===== config.mk =====
export PLATFORM = ihp-sg13g2
export DESIGN_NAME = multdiv_unit_flat
export DESIGN_NICKNAME = d
export VERILOG_FILES = /design/src/rtl/multdiv_unit_if.sv /design/src/rtl/multdiv_unit.sv /design/src/flat_wrapper.sv
export SDC_FILE = /design/constraint.sdc
export NUM_CORES = 1
export LEC_CHECK = 0
export BUFFER_PORTS_ARGS = -buffer_cell sg13g2_buf_2
export CAP_MARGIN = 20
export CORE_MARGIN = 18
export CORE_UTILIZATION = 46
export DETAILED_ROUTE_END_ITERATION = 6
export PLACE_DENSITY_LB_ADDON = 0.12
export SLEW_MARGIN = 20
export SYNTH_ARGS = -nofsm -noshare
export SYNTH_HDL_FRONTEND = slang
export SYNTH_SLANG_ARGS = --single-unit

===== constraint.sdc =====
create_clock -name clock -period 4.9 [get_ports clock]
set_input_delay 0.245 -clock clock [delete_from_list [all_inputs] [get_ports clock]]
set_output_delay 0.245 -clock clock [all_outputs]
set_load 0.05 [all_outputs]

===== src/rtl/multdiv_unit_if.sv =====
// Operand, control and result signals shared by the execute stage and the multiply/divide unit.
interface multdiv_unit_if #(parameter int WIDTH = 32);
    logic [WIDTH-1:0] data_operandA;
    logic [WIDTH-1:0] data_operandB;
    logic             ctrl_MULT;
    logic             ctrl_DIV;
    logic [WIDTH-1:0] data_result;
    logic             data_exception;
    logic             data_resultRDY;
    logic             busy;

    modport master (
        output data_operandA, data_operandB, ctrl_MULT, ctrl_DIV,
        input  data_result, data_exception, data_resultRDY, busy
    );
    modport slave (
        input  data_operandA, data_operandB, ctrl_MULT, ctrl_DIV,
        output data_result, data_exception, data_resultRDY, busy
    );
endinterface


===== src/rtl/multdiv_unit.sv =====
// Multi-cycle signed multiply (radix-2 shift-add) / divide (restoring) unit.
// Works on operand magnitudes and applies the result sign in a final fix-up cycle.
module multdiv_unit #(
    parameter int WIDTH = 32,
    parameter int CNT_W = 6
) (
    input  logic           clock,
    input  logic           reset,
    multdiv_unit_if.slave  bus
);
    typedef enum logic [2:0] {S_IDLE, S_MUL, S_DIV, S_FIX, S_DONE} state_t;

    state_t             r_state;
    logic [CNT_W-1:0]   r_cnt;
    logic               r_is_mul;
    logic               r_neg;
    logic               r_dz;
    logic [WIDTH-1:0]   r_mc;      // multiplicand or divisor magnitude
    logic [2*WIDTH-1:0] r_prod;    // {accumulator, remaining multiplier bits}
    logic [WIDTH:0]     r_rem;
    logic [WIDTH-1:0]   r_quo;     // dividend bits shift out as quotient bits shift in
    logic [WIDTH-1:0]   r_result;
    logic               r_exc;
    logic               r_rdy;
    logic               r_busy;

    logic               w_accept;
    logic [WIDTH-1:0]   w_amag;
    logic [WIDTH-1:0]   w_bmag;
    logic [WIDTH:0]     w_msum;
    logic [WIDTH:0]     w_rs;
    logic [WIDTH+1:0]   w_trial;
    logic [2*WIDTH-1:0] w_pfix;
    logic [WIDTH-1:0]   w_qfix;

    assign w_accept = (r_state == S_IDLE || r_state == S_DONE) && (bus.ctrl_MULT || bus.ctrl_DIV);
    assign w_amag   = bus.data_operandA[WIDTH-1] ? -bus.data_operandA : bus.data_operandA;
    assign w_bmag   = bus.data_operandB[WIDTH-1] ? -bus.data_operandB : bus.data_operandB;

    assign w_msum   = {1'b0, r_prod[2*WIDTH-1:WIDTH]} + (r_prod[0] ? {1'b0, r_mc} : '0);
    assign w_rs     = {r_rem[WIDTH-1:0], r_quo[WIDTH-1]};
    assign w_trial  = {1'b0, w_rs} - {2'b00, r_mc};

    assign w_pfix   = r_neg ? -r_prod : r_prod;
    assign w_qfix   = r_neg ? -r_quo : r_quo;

    always_ff @(posedge clock or posedge reset) begin
        if (reset) begin
            r_state  <= S_IDLE;
            r_cnt    <= '0;
            r_is_mul <= 1'b0;
            r_neg    <= 1'b0;
            r_dz     <= 1'b0;
            r_mc     <= '0;
            r_prod   <= '0;
            r_rem    <= '0;
            r_quo    <= '0;
            r_result <= '0;
            r_exc    <= 1'b0;
            r_rdy    <= 1'b0;
            r_busy   <= 1'b0;
        end else begin
            r_rdy <= 1'b0;
            if (w_accept) begin
                r_is_mul <= bus.ctrl_MULT;
                r_neg    <= bus.data_operandA[WIDTH-1] ^ bus.data_operandB[WIDTH-1];
                r_dz     <= !bus.ctrl_MULT && (bus.data_operandB == '0);
                r_cnt    <= '0;
                r_busy   <= 1'b1;
                r_rem    <= '0;
                r_quo    <= w_amag;
                r_mc     <= bus.ctrl_MULT ? w_amag : w_bmag;
                r_prod   <= {{WIDTH{1'b0}}, w_bmag};
                r_state  <= bus.ctrl_MULT ? S_MUL : S_DIV;
            end else begin
                case (r_state)
                    S_MUL: begin
                        if (r_cnt == CNT_W'(WIDTH)) begin
                            r_state <= S_FIX;
                        end else begin
                            r_prod <= {w_msum, r_prod[WIDTH-1:1]};
                            r_cnt  <= r_cnt + CNT_W'(1);
                        end
                    end
                    S_DIV: begin
                        if (r_dz) begin
                            r_result <= '0;
                            r_exc    <= 1'b1;
                            r_rdy    <= 1'b1;
                            r_busy   <= 1'b0;
                            r_state  <= S_DONE;
                        end else if (r_cnt == CNT_W'(WIDTH)) begin
                            r_state <= S_FIX;
                        end else begin
                            r_rem <= w_trial[WIDTH+1] ? w_rs : w_trial[WIDTH:0];
                            r_quo <= {r_quo[WIDTH-2:0], ~w_trial[WIDTH+1]};
                            r_cnt <= r_cnt + CNT_W'(1);
                        end
                    end
                    S_FIX: begin
                        if (r_is_mul) begin
                            r_result <= w_pfix[WIDTH-1:0];
                            r_exc    <= w_pfix[2*WIDTH-1:WIDTH] != {WIDTH{w_pfix[WIDTH-1]}};
                        end else begin
                            // A positive quotient with the top bit set only arises from MIN / -1.
                            r_result <= (!r_neg && r_quo[WIDTH-1]) ? '0 : w_qfix;
                            r_exc    <= !r_neg && r_quo[WIDTH-1];
                        end
                        r_rdy   <= 1'b1;
                        r_busy  <= 1'b0;
                        r_state <= S_DONE;
                    end
                    S_DONE:  r_state <= S_IDLE;
                    default: r_state <= S_IDLE;
                endcase
            end
        end
    end

    assign bus.data_result    = r_result;
    assign bus.data_exception = r_exc;
    assign bus.data_resultRDY = r_rdy;
    assign bus.busy           = r_busy;
endmodule


===== src/flat_wrapper.sv =====
// flat-port wrapper written by rule: the top's interface ports become plain ports
module multdiv_unit_flat 
#(
    parameter int WIDTH = 32,
    parameter int CNT_W = 6
)
  (clock, reset, bus_data_operandA, bus_data_operandB, bus_ctrl_MULT, bus_ctrl_DIV, bus_data_result, bus_data_exception, bus_data_resultRDY, bus_busy);
  multdiv_unit_if #(.WIDTH(WIDTH)) bus_i ();
  input  logic clock;
  input  logic reset;
  input wire logic [$bits(bus_i.data_operandA)-1:0] bus_data_operandA;
  input wire logic [$bits(bus_i.data_operandB)-1:0] bus_data_operandB;
  input wire logic [$bits(bus_i.ctrl_MULT)-1:0] bus_ctrl_MULT;
  input wire logic [$bits(bus_i.ctrl_DIV)-1:0] bus_ctrl_DIV;
  output wire logic [$bits(bus_i.data_result)-1:0] bus_data_result;
  output wire logic [$bits(bus_i.data_exception)-1:0] bus_data_exception;
  output wire logic [$bits(bus_i.data_resultRDY)-1:0] bus_data_resultRDY;
  output wire logic [$bits(bus_i.busy)-1:0] bus_busy;
  assign bus_i.data_operandA = bus_data_operandA;
  assign bus_i.data_operandB = bus_data_operandB;
  assign bus_i.ctrl_MULT = bus_ctrl_MULT;
  assign bus_i.ctrl_DIV = bus_ctrl_DIV;
  assign bus_data_result = bus_i.data_result;
  assign bus_data_exception = bus_i.data_exception;
  assign bus_data_resultRDY = bus_i.data_resultRDY;
  assign bus_busy = bus_i.busy;
  multdiv_unit #(.WIDTH(WIDTH), .CNT_W(CNT_W)) u_core (.clock(clock), .reset(reset), .bus(bus_i));
endmodule

==> flow_summary.toml, run 1 <==
[final_layout]
finalCoreUtilization_pct = 48.7
fin_area_um2 = 30500
area.growth.synth_to_final_pct = 4.87
n_antenna_cell = 0
layout-drive-gt1-share_pct = 6.85
finalNetCount = 2301
num-fill-cells = 3792

[drt]
num_vias = 14938
wirelength_metal2_um = 35900
wl_per_cell_um = 30.5
dr.pass1.iters = 5
antenna_left = 0
first_iter_violations = 917
drc = 0
dr_wl_metal4_um = 2240
wl_metal3_um = 30000
viasPerCell = 6.69
drt-total-wl_um = 68200

[place]
placed_area_um2 = 29100
dp_hpwl_um = 55100
routabilityCongestion = 0.537
portBuffers = 102

[global_route]
grt_pass1_wl_um = 103000
overflow = 0
grt_pass1_vias = 14772
antenna_found_initial = 0
grt_util_all_layers_pct = 10.6
grt_max_degree = 9

[synth]
avgSynthCellArea_um2 = 13.2
syn_area_um2 = 29100
synth_comb_area_leader = "simple AND/OR/NAND/NOR gates"
synth_compound_area_share_pct = 19.8
synth_cells = 2204
ys_seq_elements = 206
synth_xor_area_share_pct = 12.2
synthSimpleGateAreaFrac_pct = 22.9
ys_seq_area_share_pct = 34.7
synth_cell_types = 33
synth_nets = 2272
synth_mux_area_share_pct = 0.624
yosysWarnings = 1

[timing]
max_freq_ghz = 0.248
period_minus_slack_ps = 4040
fin_crit_sh_pct = 82.4
setup_tns_ps = 0
rsz0062_at_grt = "false"
setup-violations-final = 0
drv_slew = 0
slew_headroom_pct = 77.9
tightest_slew_ps = 555
hold_viol = 0
fanout_violations = 0
fin_skew_ps = 13.5

[cts]
root_buffer = "buf_8"
cts_num_sinks = 206
cts_buffers = 31
htreeDepth = 2
cts_tree = "built"
clkLatencyLatePin_ps = 310
cts_hold_buf = 0
cts-resized-gates = 0
cts.path.max_buffers = 3
cts_setup_buffers = 0
cts.clk_slew.worst_paths_ps = 30

[job]
drv_cap = 0

[worst_setup_path]
worst-setup-path-type = "flip-flop to flip-flop"
crit_required_ps = 5080
worstSetupStartpointType = "flip-flop"
worstPathMaxFanout = 8
crit_chain = "nor2b_1 -> o21ai_1 -> a21oi_1 -> o21ai_1 -> a221oi_1 -> or4_1 -> a21o_1 -> a221oi_1 -> nor3_1 -> a221oi_1 -> a21o_1 -> a22oi_1 -> nor2_2 -> a221oi_1 -> nor4_2 -> a21o_1 -> and2_1 -> buf_1 -> buf_1 -> nand2_1 -> xor2_1 -> o21ai_1"
reg2regPathDepth = 22
arrival_ps = 4220
endpoint_kind = "flip-flop"
slowest_stage = "or4_1"
max_stage_delay_ps = 290
crit_top_cell = "a221oi_1"

[power_and_ir_drop]
pwr_density_cell_nw_per_um2 = 307
clock_power_share_pct = 15.2
leakage_nw = 2140
comb_power_share_pct = 44.0
ir_drop_mv = 12.9
p_seq_share_pct = 40.8
p_switching_mw = 3.71
switching_share_pct = 39.6
p_int_mw = 5.66

[floorplan]
fp.dieW_um = 287
core.rowCount = 66
taps = 0
core_um2 = 62600
start_util_pct = 46.4
die_area_um2 = 82600
io_pins = 103
dieHeight_um = 287

[min_path]
min_path_cells = 3
hold_path.class = "input pin to flip-flop"

[status]
status = "finished, final reports clean"
## critical path: cells and delay by family, from the launching register on
family	cells	cell delay (ps)
AO/OA/AOI/OAI	12	1890
AND/OR/NAND/NOR	7	1180
buffers and inverters	2	430
flip-flops	1	270
XOR/XNOR	1	110
## routing by layer
| metal | share of wire [%] | GRT usage (%) |
|---|---|---|
| Metal5 | 0.012 | 0 |
| Metal4 | 3.3 | 0.177 |
| Metal3 | 44 | 16.9 |
| Metal2 | 53 | 26.4 |
## synthesized netlist by cell type, drive strengths merged
cell      n  area, um2
a21oi    88        798
o21ai   319       2890
or4      11        160
and4      2       29.0
nor2b    36        327
nand3b    6       76.2
and3     12        152
a22oi   126       1370
nand4    13        142
nor4     22        316
dfrbpq  206      10100
and2     29        263
nand3    84        762
xor2     90       1310
a21o     14        178
or3      18        229
nand2b   52        499
a221oi   36        523
inv      77        419
mux2     10        181
xnor2   155       2250
or2      45        408
buf     315       2420
nand2   259       1880
nor2    140       1020
nor3     39        383
## sequential cells by signal, indices dropped and copies added (netlist names)
name and cells:
u_core.r_rem 32, u_core.r_state 2, u_core.bus.data_resultRDY 1, u_core.r_mc 32, u_core.r_quo 32, u_core.bus.data_result 32, u_core.r_cnt 6, u_core.r_dz 1
u_core.bus.busy 1, u_core.r_prod 64, u_core.bus.data_exception 1, u_core.r_is_mul 1, u_core.r_neg 1
## worst paths after layout
check,start,to,slack (ps)
max,u_core.r_quo[31],u_core.r_rem[10],860
min,bus_data_operandB[30],u_core.r_dz,170
max reg2reg,u_core.r_quo[31],u_core.r_rem[10],860
min reg2reg,u_core.bus.data_result[27],u_core.bus.data_result[27],280
max in group asynchronous,reset,u_core.r_quo[8],3480
min in group asynchronous,reset,u_core.bus.data_result[26],250
## per-stage QoR
step | worst slack (ps) | cells | total power [mW] | hold WS [ps]
after CTS | 853 | 2234 | 9.36 | 149
after detailed placement | 867 | 2200 | 7.93 | 279
after global routing | 518 | 2234 | 9.94 | 149
after global placement | 1030 | 2200 | 7.88 | 275
final | 862 | 2234 | 9.37 | 168
after floorplan | 956 | 2204 | 6.82 | 263
## cells by family (layout without fill, tap and decap cells)
logic type             after synthesis  in the layout
XOR/XNOR                           245            245
flip-flops                         206            206
multiplexers                        10             10
AND/OR/NAND/NOR                    768            768
AO/OA/AOI/OAI                      583            583
buffers and inverters              392            422
## cells in the final DEF, fill, tap and decap left out, types with 6 or more instances in the layout
cell type	count
a21o_1	14
a21oi_1	88
a221oi_1	36
a22oi_1	126
and2_1	29
and3_1	12
buf_1	209
buf_16	28
buf_2	102
dfrbpq_1	206
inv_1	77
mux2_1	10
nand2_1	259
nand2b_1	47
nand3_1	84
nand3b_1	6
nand4_1	13
nor2_1	139
nor2b_1	36
nor3_1	35
nor4_1	15
nor4_2	7
o21ai_1	319
or2_1	45
or3_1	18
or4_1	11
xnor2_1	155
xor2_1	90
## power groups by stage
stage	Combinational (mW)	Sequential, mW	Clock [mW]
after floorplan	3.16	3.66	0
after global placement	4.05	3.83	0
after detailed placement	4.09	3.84	0
after CTS	4.10	3.82	1.43
after global routing	4.54	3.90	1.49
final	4.12	3.83	1.42
## layout make-up
| type | count | area, um2 | share of cell area [%] |
|---|---|---|---|
| multi-input combinational | 1606 | 16100 | 52.9 |
| sequential | 206 | 10100 | 33.1 |
| timing repair buffer | 311 | 2440 | 8.01 |
| clock inverter | 1 | 7.26 | 0.0238 |
| inverter | 77 | 419 | 1.37 |
| clock buffer | 33 | 1390 | 4.55 |
Power figures use the tool's default switching activity.
==> inputs of run 2 (changes only) <==
clock period = 4.1 ns   (was 4.9 ns; I/O delays follow)
==> flow_summary.toml, run 2 (synthesis results as in run 1) <==
[worst_setup_path]
worst-setup-path-type = "flip-flop to flip-flop"
crit_required_ps = 4290
startpoint = "u_core.r_mc[1]"
slowest_stage = "or4_1"
worstSetupStartpointType = "flip-flop"
timing.rr.start = "u_core.r_mc[1]"
crit_chain = "nor2b_1 -> o21ai_1 -> a21oi_1 -> o21ai_1 -> a221oi_1 -> or4_1 -> a21o_1 -> a221oi_1 -> nor3_1 -> a221oi_1 -> a21o_1 -> a22oi_1 -> nor2_2 -> a221oi_1 -> nor4_2 -> a21o_1 -> and2_1 -> buf_2 -> buf_1 -> nand2_1 -> xor2_1 -> o21ai_1"
crit_top_cell = "a221oi_1"
max_stage_delay_ps = 280
worstPathMaxFanout = 8
arrival_ps = 3970
endpoint_kind = "flip-flop"

[drt]
wl_metal3_um = 30500
first_iter_violations = 980
antenna_left = 0
viasPerCell = 6.74
drc = 0
wirelength_metal2_um = 35200
drt-total-wl_um = 68600
num_vias = 15106
wl_per_cell_um = 30.6
dr.pass1.iters = 5
dr_wl_metal4_um = 2820

[timing]
max_freq_ghz = 0.264
rsz0062_at_grt = "false"
hold_viol = 0
period_minus_slack_ps = 3780
drv_slew = 0
fin_skew_ps = 15.6
tightest_slew_ps = 585
setup-violations-final = 0
fin_crit_sh_pct = 92.2
setup_tns_ps = 0
slew_headroom_pct = 76.7
fanout_violations = 0

[power_and_ir_drop]
ir_drop_mv = 8.04
pwr_density_cell_nw_per_um2 = 367
p_total_mw = 11.2
leakage_nw = 2140

[min_path]
hold_path.class = "input pin to flip-flop"
min_from = "bus_data_operandB[30]"

[cts]
cts_buffers = 31
cts.path.max_buffers = 3
cts_num_sinks = 206
htreeDepth = 2
cts.clk_slew.worst_paths_ps = 30
clkLatencyLatePin_ps = 320
cts_setup_buffers = 0
cts-resized-gates = 0
root_buffer = "buf_8"
cts_tree = "built"
cts_hold_buf = 0

[status]
status = "finished, final reports clean"

[final_layout]
finalCoreUtilization_pct = 48.8
largest_reg_flops = 64
layout_commonest_cell = "o21ai_1"
area.growth.synth_to_final_pct = 5.05
layout_common_cells = "319 x o21ai_1, 259 x nand2_1, 215 x buf_1"
finalNetCount = 2308
top_register = "u_core.r_prod"
layout-drive-gt1-share_pct = 6.87
n_antenna_cell = 0

[global_route]
grt_pass1_vias = 14930
antenna_found_initial = 0
grt_pass1_wl_um = 104000
grt_util_all_layers_pct = 10.7
grt_max_degree = 9
overflow = 0

[job]
drv_cap = 0

[place]
portBuffers = 102
dp_hpwl_um = 55600
routabilityCongestion = 0.536

[floorplan]
fp.dieW_um = 287
io_pins = 103
taps = 0
core_um2 = 62600
core.rowCount = 66
start_util_pct = 46.4
die_area_um2 = 82600
dieHeight_um = 287
==> run 2: cell types whose count changed in the layout (fill, tap and decap cells not counted) <==
cell | before | now
buf_1 | 209 | 215
buf_2 | 102 | 103
==> run 2: per-stage QoR <==
stage	instance area [um2]	hold slack, ps	cells	worst slack [ps]
detailed placement	29200	278	2207	309
CTS	30500	136	2241	326
global route	30500	138	2241	24.2
global placement	29200	274	2207	443
finish	30500	150	2241	318
floorplan	29100	263	2204	196
==> run 2: where the power goes <==
group          total (mW)  switching [mW]  internal (mW)
Sequential           4.59           0.650           3.94
Clock                1.71           0.633           1.08
Combinational        4.92            3.16           1.75
==> run 2: path summary, 6_finish.rpt <==
kind | end | depth (start not counted) | slack, ps
hold / removal | u_core.r_dz | 3 | 150
min in group asynchronous | u_core.bus.data_result[28] | 3 | 410
setup reg to reg | u_core.r_rem[10] | 22 | 320
max in group asynchronous | u_core.r_prod[7] | 6 | 2720
setup / recovery | u_core.r_rem[10] | 22 | 320
hold reg to reg | u_core.bus.data_result[26] | 2 | 280
==> run 2: routing by layer <==
layer / up-vias / global-route usage (%) / part of all wire [%]
Metal5: - / 0 / 0.048
Metal4: 4 / 0.401 / 4.1
Metal3: 398 / 17.1 / 44
Metal2: 7112 / 26.2 / 51
Metal1: 7592 / - / -
==> run 2: layout make-up <==
| cell class | count | area (um2) |
|---|---|---|
| Sequential cell | 206 | 10100 |
| Clock inverter | 1 | 7.26 |
| Inverter | 77 | 419 |
| Fill cell | 3825 | 32100 |
| Timing Repair Buffer | 318 | 2490 |
| Multi-Input combinational cell | 1606 | 16100 |
| Clock buffer | 33 | 1390 |
==> run 2: critical path, delay by kind of cell (launching register included) <==
kind / cells / cell delay (ps)
AO/OA/AOI/OAI: 12 / 1780
AND/OR/NAND/NOR: 7 / 1140
flip-flops: 1 / 240
buffers and inverters: 2 / 350
XOR/XNOR: 1 / 120
==> inputs of run 3 (changes only) <==
CORE_ASPECT_RATIO = 0.75   (was not set)
==> flow_summary.toml, run 3 (synthesis results as in run 1) <==
[timing]
drv_slew = 0
period_minus_slack_ps = 3770
setup_tns_ps = 0
hold_viol = 0
fanout_violations = 0
tightest_slew_ps = 717
hold_ws_ps = 197
rsz0062_at_grt = "false"
fin_skew_ps = 5.03
fin_crit_sh_pct = 92.0
max_freq_ghz = 0.265
setup-violations-final = 0
slew_headroom_pct = 71.4

[floorplan]
core.rowCount = 57
fp.dieW_um = 326
die_area_um2 = 82800
start_util_pct = 46.6
dieHeight_um = 254
taps = 0
core_um2 = 62500
io_pins = 103

[job]
drv_cap = 0

[final_layout]
finalNetCount = 2310
finalCoreUtilization_pct = 49.1
layout_common_cells = "319 x o21ai_1, 259 x nand2_1, 215 x buf_1"
n_antenna_cell = 0
layout-drive-gt1-share_pct = 7.00
layout_commonest_cell = "o21ai_1"
area.growth.synth_to_final_pct = 5.51
top_register = "u_core.r_prod"
final_cells = 2243
num-fill-cells = 3732
largest_reg_flops = 64

[min_path]
hold_path.class = "input pin to flip-flop"

[worst_setup_path]
r2r_slack_ps = 330
worst_setup_path_endpoint = "u_core.bus.data_exception"
crit_required_ps = 4200
timing.rr.start = "u_core.r_prod[0]"
endpoint_kind = "flip-flop"
worstSetupStartpointType = "flip-flop"
r2r-end = "u_core.bus.data_exception"
startpoint = "u_core.r_prod[0]"
arrival_ps = 3870
reg2regPathDepth = 20
worst-setup-path-type = "flip-flop to flip-flop"
worstPathMaxFanout = 8

[cts]
clkLatencyLatePin_ps = 260
cts_num_sinks = 206
cts.path.max_buffers = 3
root_buffer = "buf_16"
cts.clk_slew.worst_paths_ps = 30
cts_hold_buf = 0
cts_tree = "built"
cts_buffers = 31
htreeDepth = 2

[power_and_ir_drop]
p_int_mw = 6.86
clock_power_share_pct = 16.2
p_seq_share_pct = 41.0
p_switching_mw = 4.36
switching_share_pct = 38.8
p_total_mw = 11.2
pwr_density_cell_nw_per_um2 = 366
comb_power_share_pct = 42.8
ir_drop_mv = 8.07
leakage_nw = 2130

[drt]
first_iter_violations = 900
antenna_left = 0
viasPerCell = 6.65
drt-total-wl_um = 68900
dr.pass1.iters = 5
num_vias = 14927
wl_per_cell_um = 30.7
drc = 0

[place]
portBuffers = 102
dpl.cell_count = 2206
dp_hpwl_um = 55400
routabilityCongestion = 0.542

[global_route]
grt_util_all_layers_pct = 10.7
grt_pass1_vias = 15278
overflow = 0
grt_pass1_wl_um = 106000
grt_max_degree = 9
antenna_found_initial = 0

[status]
status = "finished, final reports clean"
==> run 3: cell count changes in the layout (fill, tap and decap cells not counted) <==
cell,delta
buf_16,+5
or2_1,-1
buf_2,+1
buf_4,+1
or2_2,+1
buf_8,-5
==> run 3: layout make-up <==
cell class / instances / area (um2) / area share, %
clock inverters: 1 / 7.26 / 0.0237
flip-flops and latches: 206 / 10100 / 32.9
repair buffers: 320 / 2520 / 8.21
multi-input cells: 1606 / 16100 / 52.6
clock buffers: 33 / 1500 / 4.88
inverters: 77 / 419 / 1.37
==> run 3: timing repair <==
action | CTS | global route
gates resized for setup | 0 | 1
setup buffers | 0 | 3
setup endpoints to repair | 0 | 24
==> run 3: worst min path at each step <==
stage | start | end | slack [ps] | depth (start not counted)
global route | bus_data_operandB[30] | u_core.r_dz | 180 | 3
finish | bus_data_operandB[30] | u_core.r_dz | 200 | 3
floorplan | u_core.r_rem[2] | u_core.r_rem[2] | 260 | 2
CTS | bus_data_operandB[30] | u_core.r_dz | 170 | 3
detailed placement | u_core.bus.data_result[26] | u_core.bus.data_result[26] | 280 | 2
global placement | u_core.bus.data_result[28] | u_core.bus.data_result[28] | 270 | 2
==> run 3: routing by layer <==
layer / global-route usage [%] / wire length (um)
Metal2: 23.2 / 32100
Metal3: 19.9 / 35400
Metal4: 0.0103 / 1300
Metal5: 0 / 34
==> run 3: worst max-delay path: stages, from the launching register on <==
cell and delay, ps:
dfrbpq_1 270, nor4_2 240, nand4_1 210, or4_1 310, nor4_2 190, nand2b_2 110
or4_1 240, or4_1 230, nor3_2 110, nand2b_2 70, or2_2 210, nor4_2 170
nand3_1 130, buf_1 160, nand2_1 80, mux2_1 170, nor4_1 160, or2_1 110
nand4_1 140, nor4_1 190, a221oi_1 110
==> run 3: metrics by stage <==
stage / worst slack [ps] / instance area [um2]
detailed placement: 219 / 29200
floorplan: 196 / 29100
finish: 326 / 30700
global placement: 388 / 29200
global route: 21.4 / 30700
CTS: 211 / 30700
==> run 3: power by group through the flow <==
stage	sequential (mW)	clock [mW]	combinational [mW]
after detailed placement	4.62	0	4.75
after global routing	4.70	1.89	5.35
after global placement	4.61	0	4.70
after floorplan	4.37	0	3.78
final	4.61	1.81	4.80
after CTS	4.60	1.82	4.77
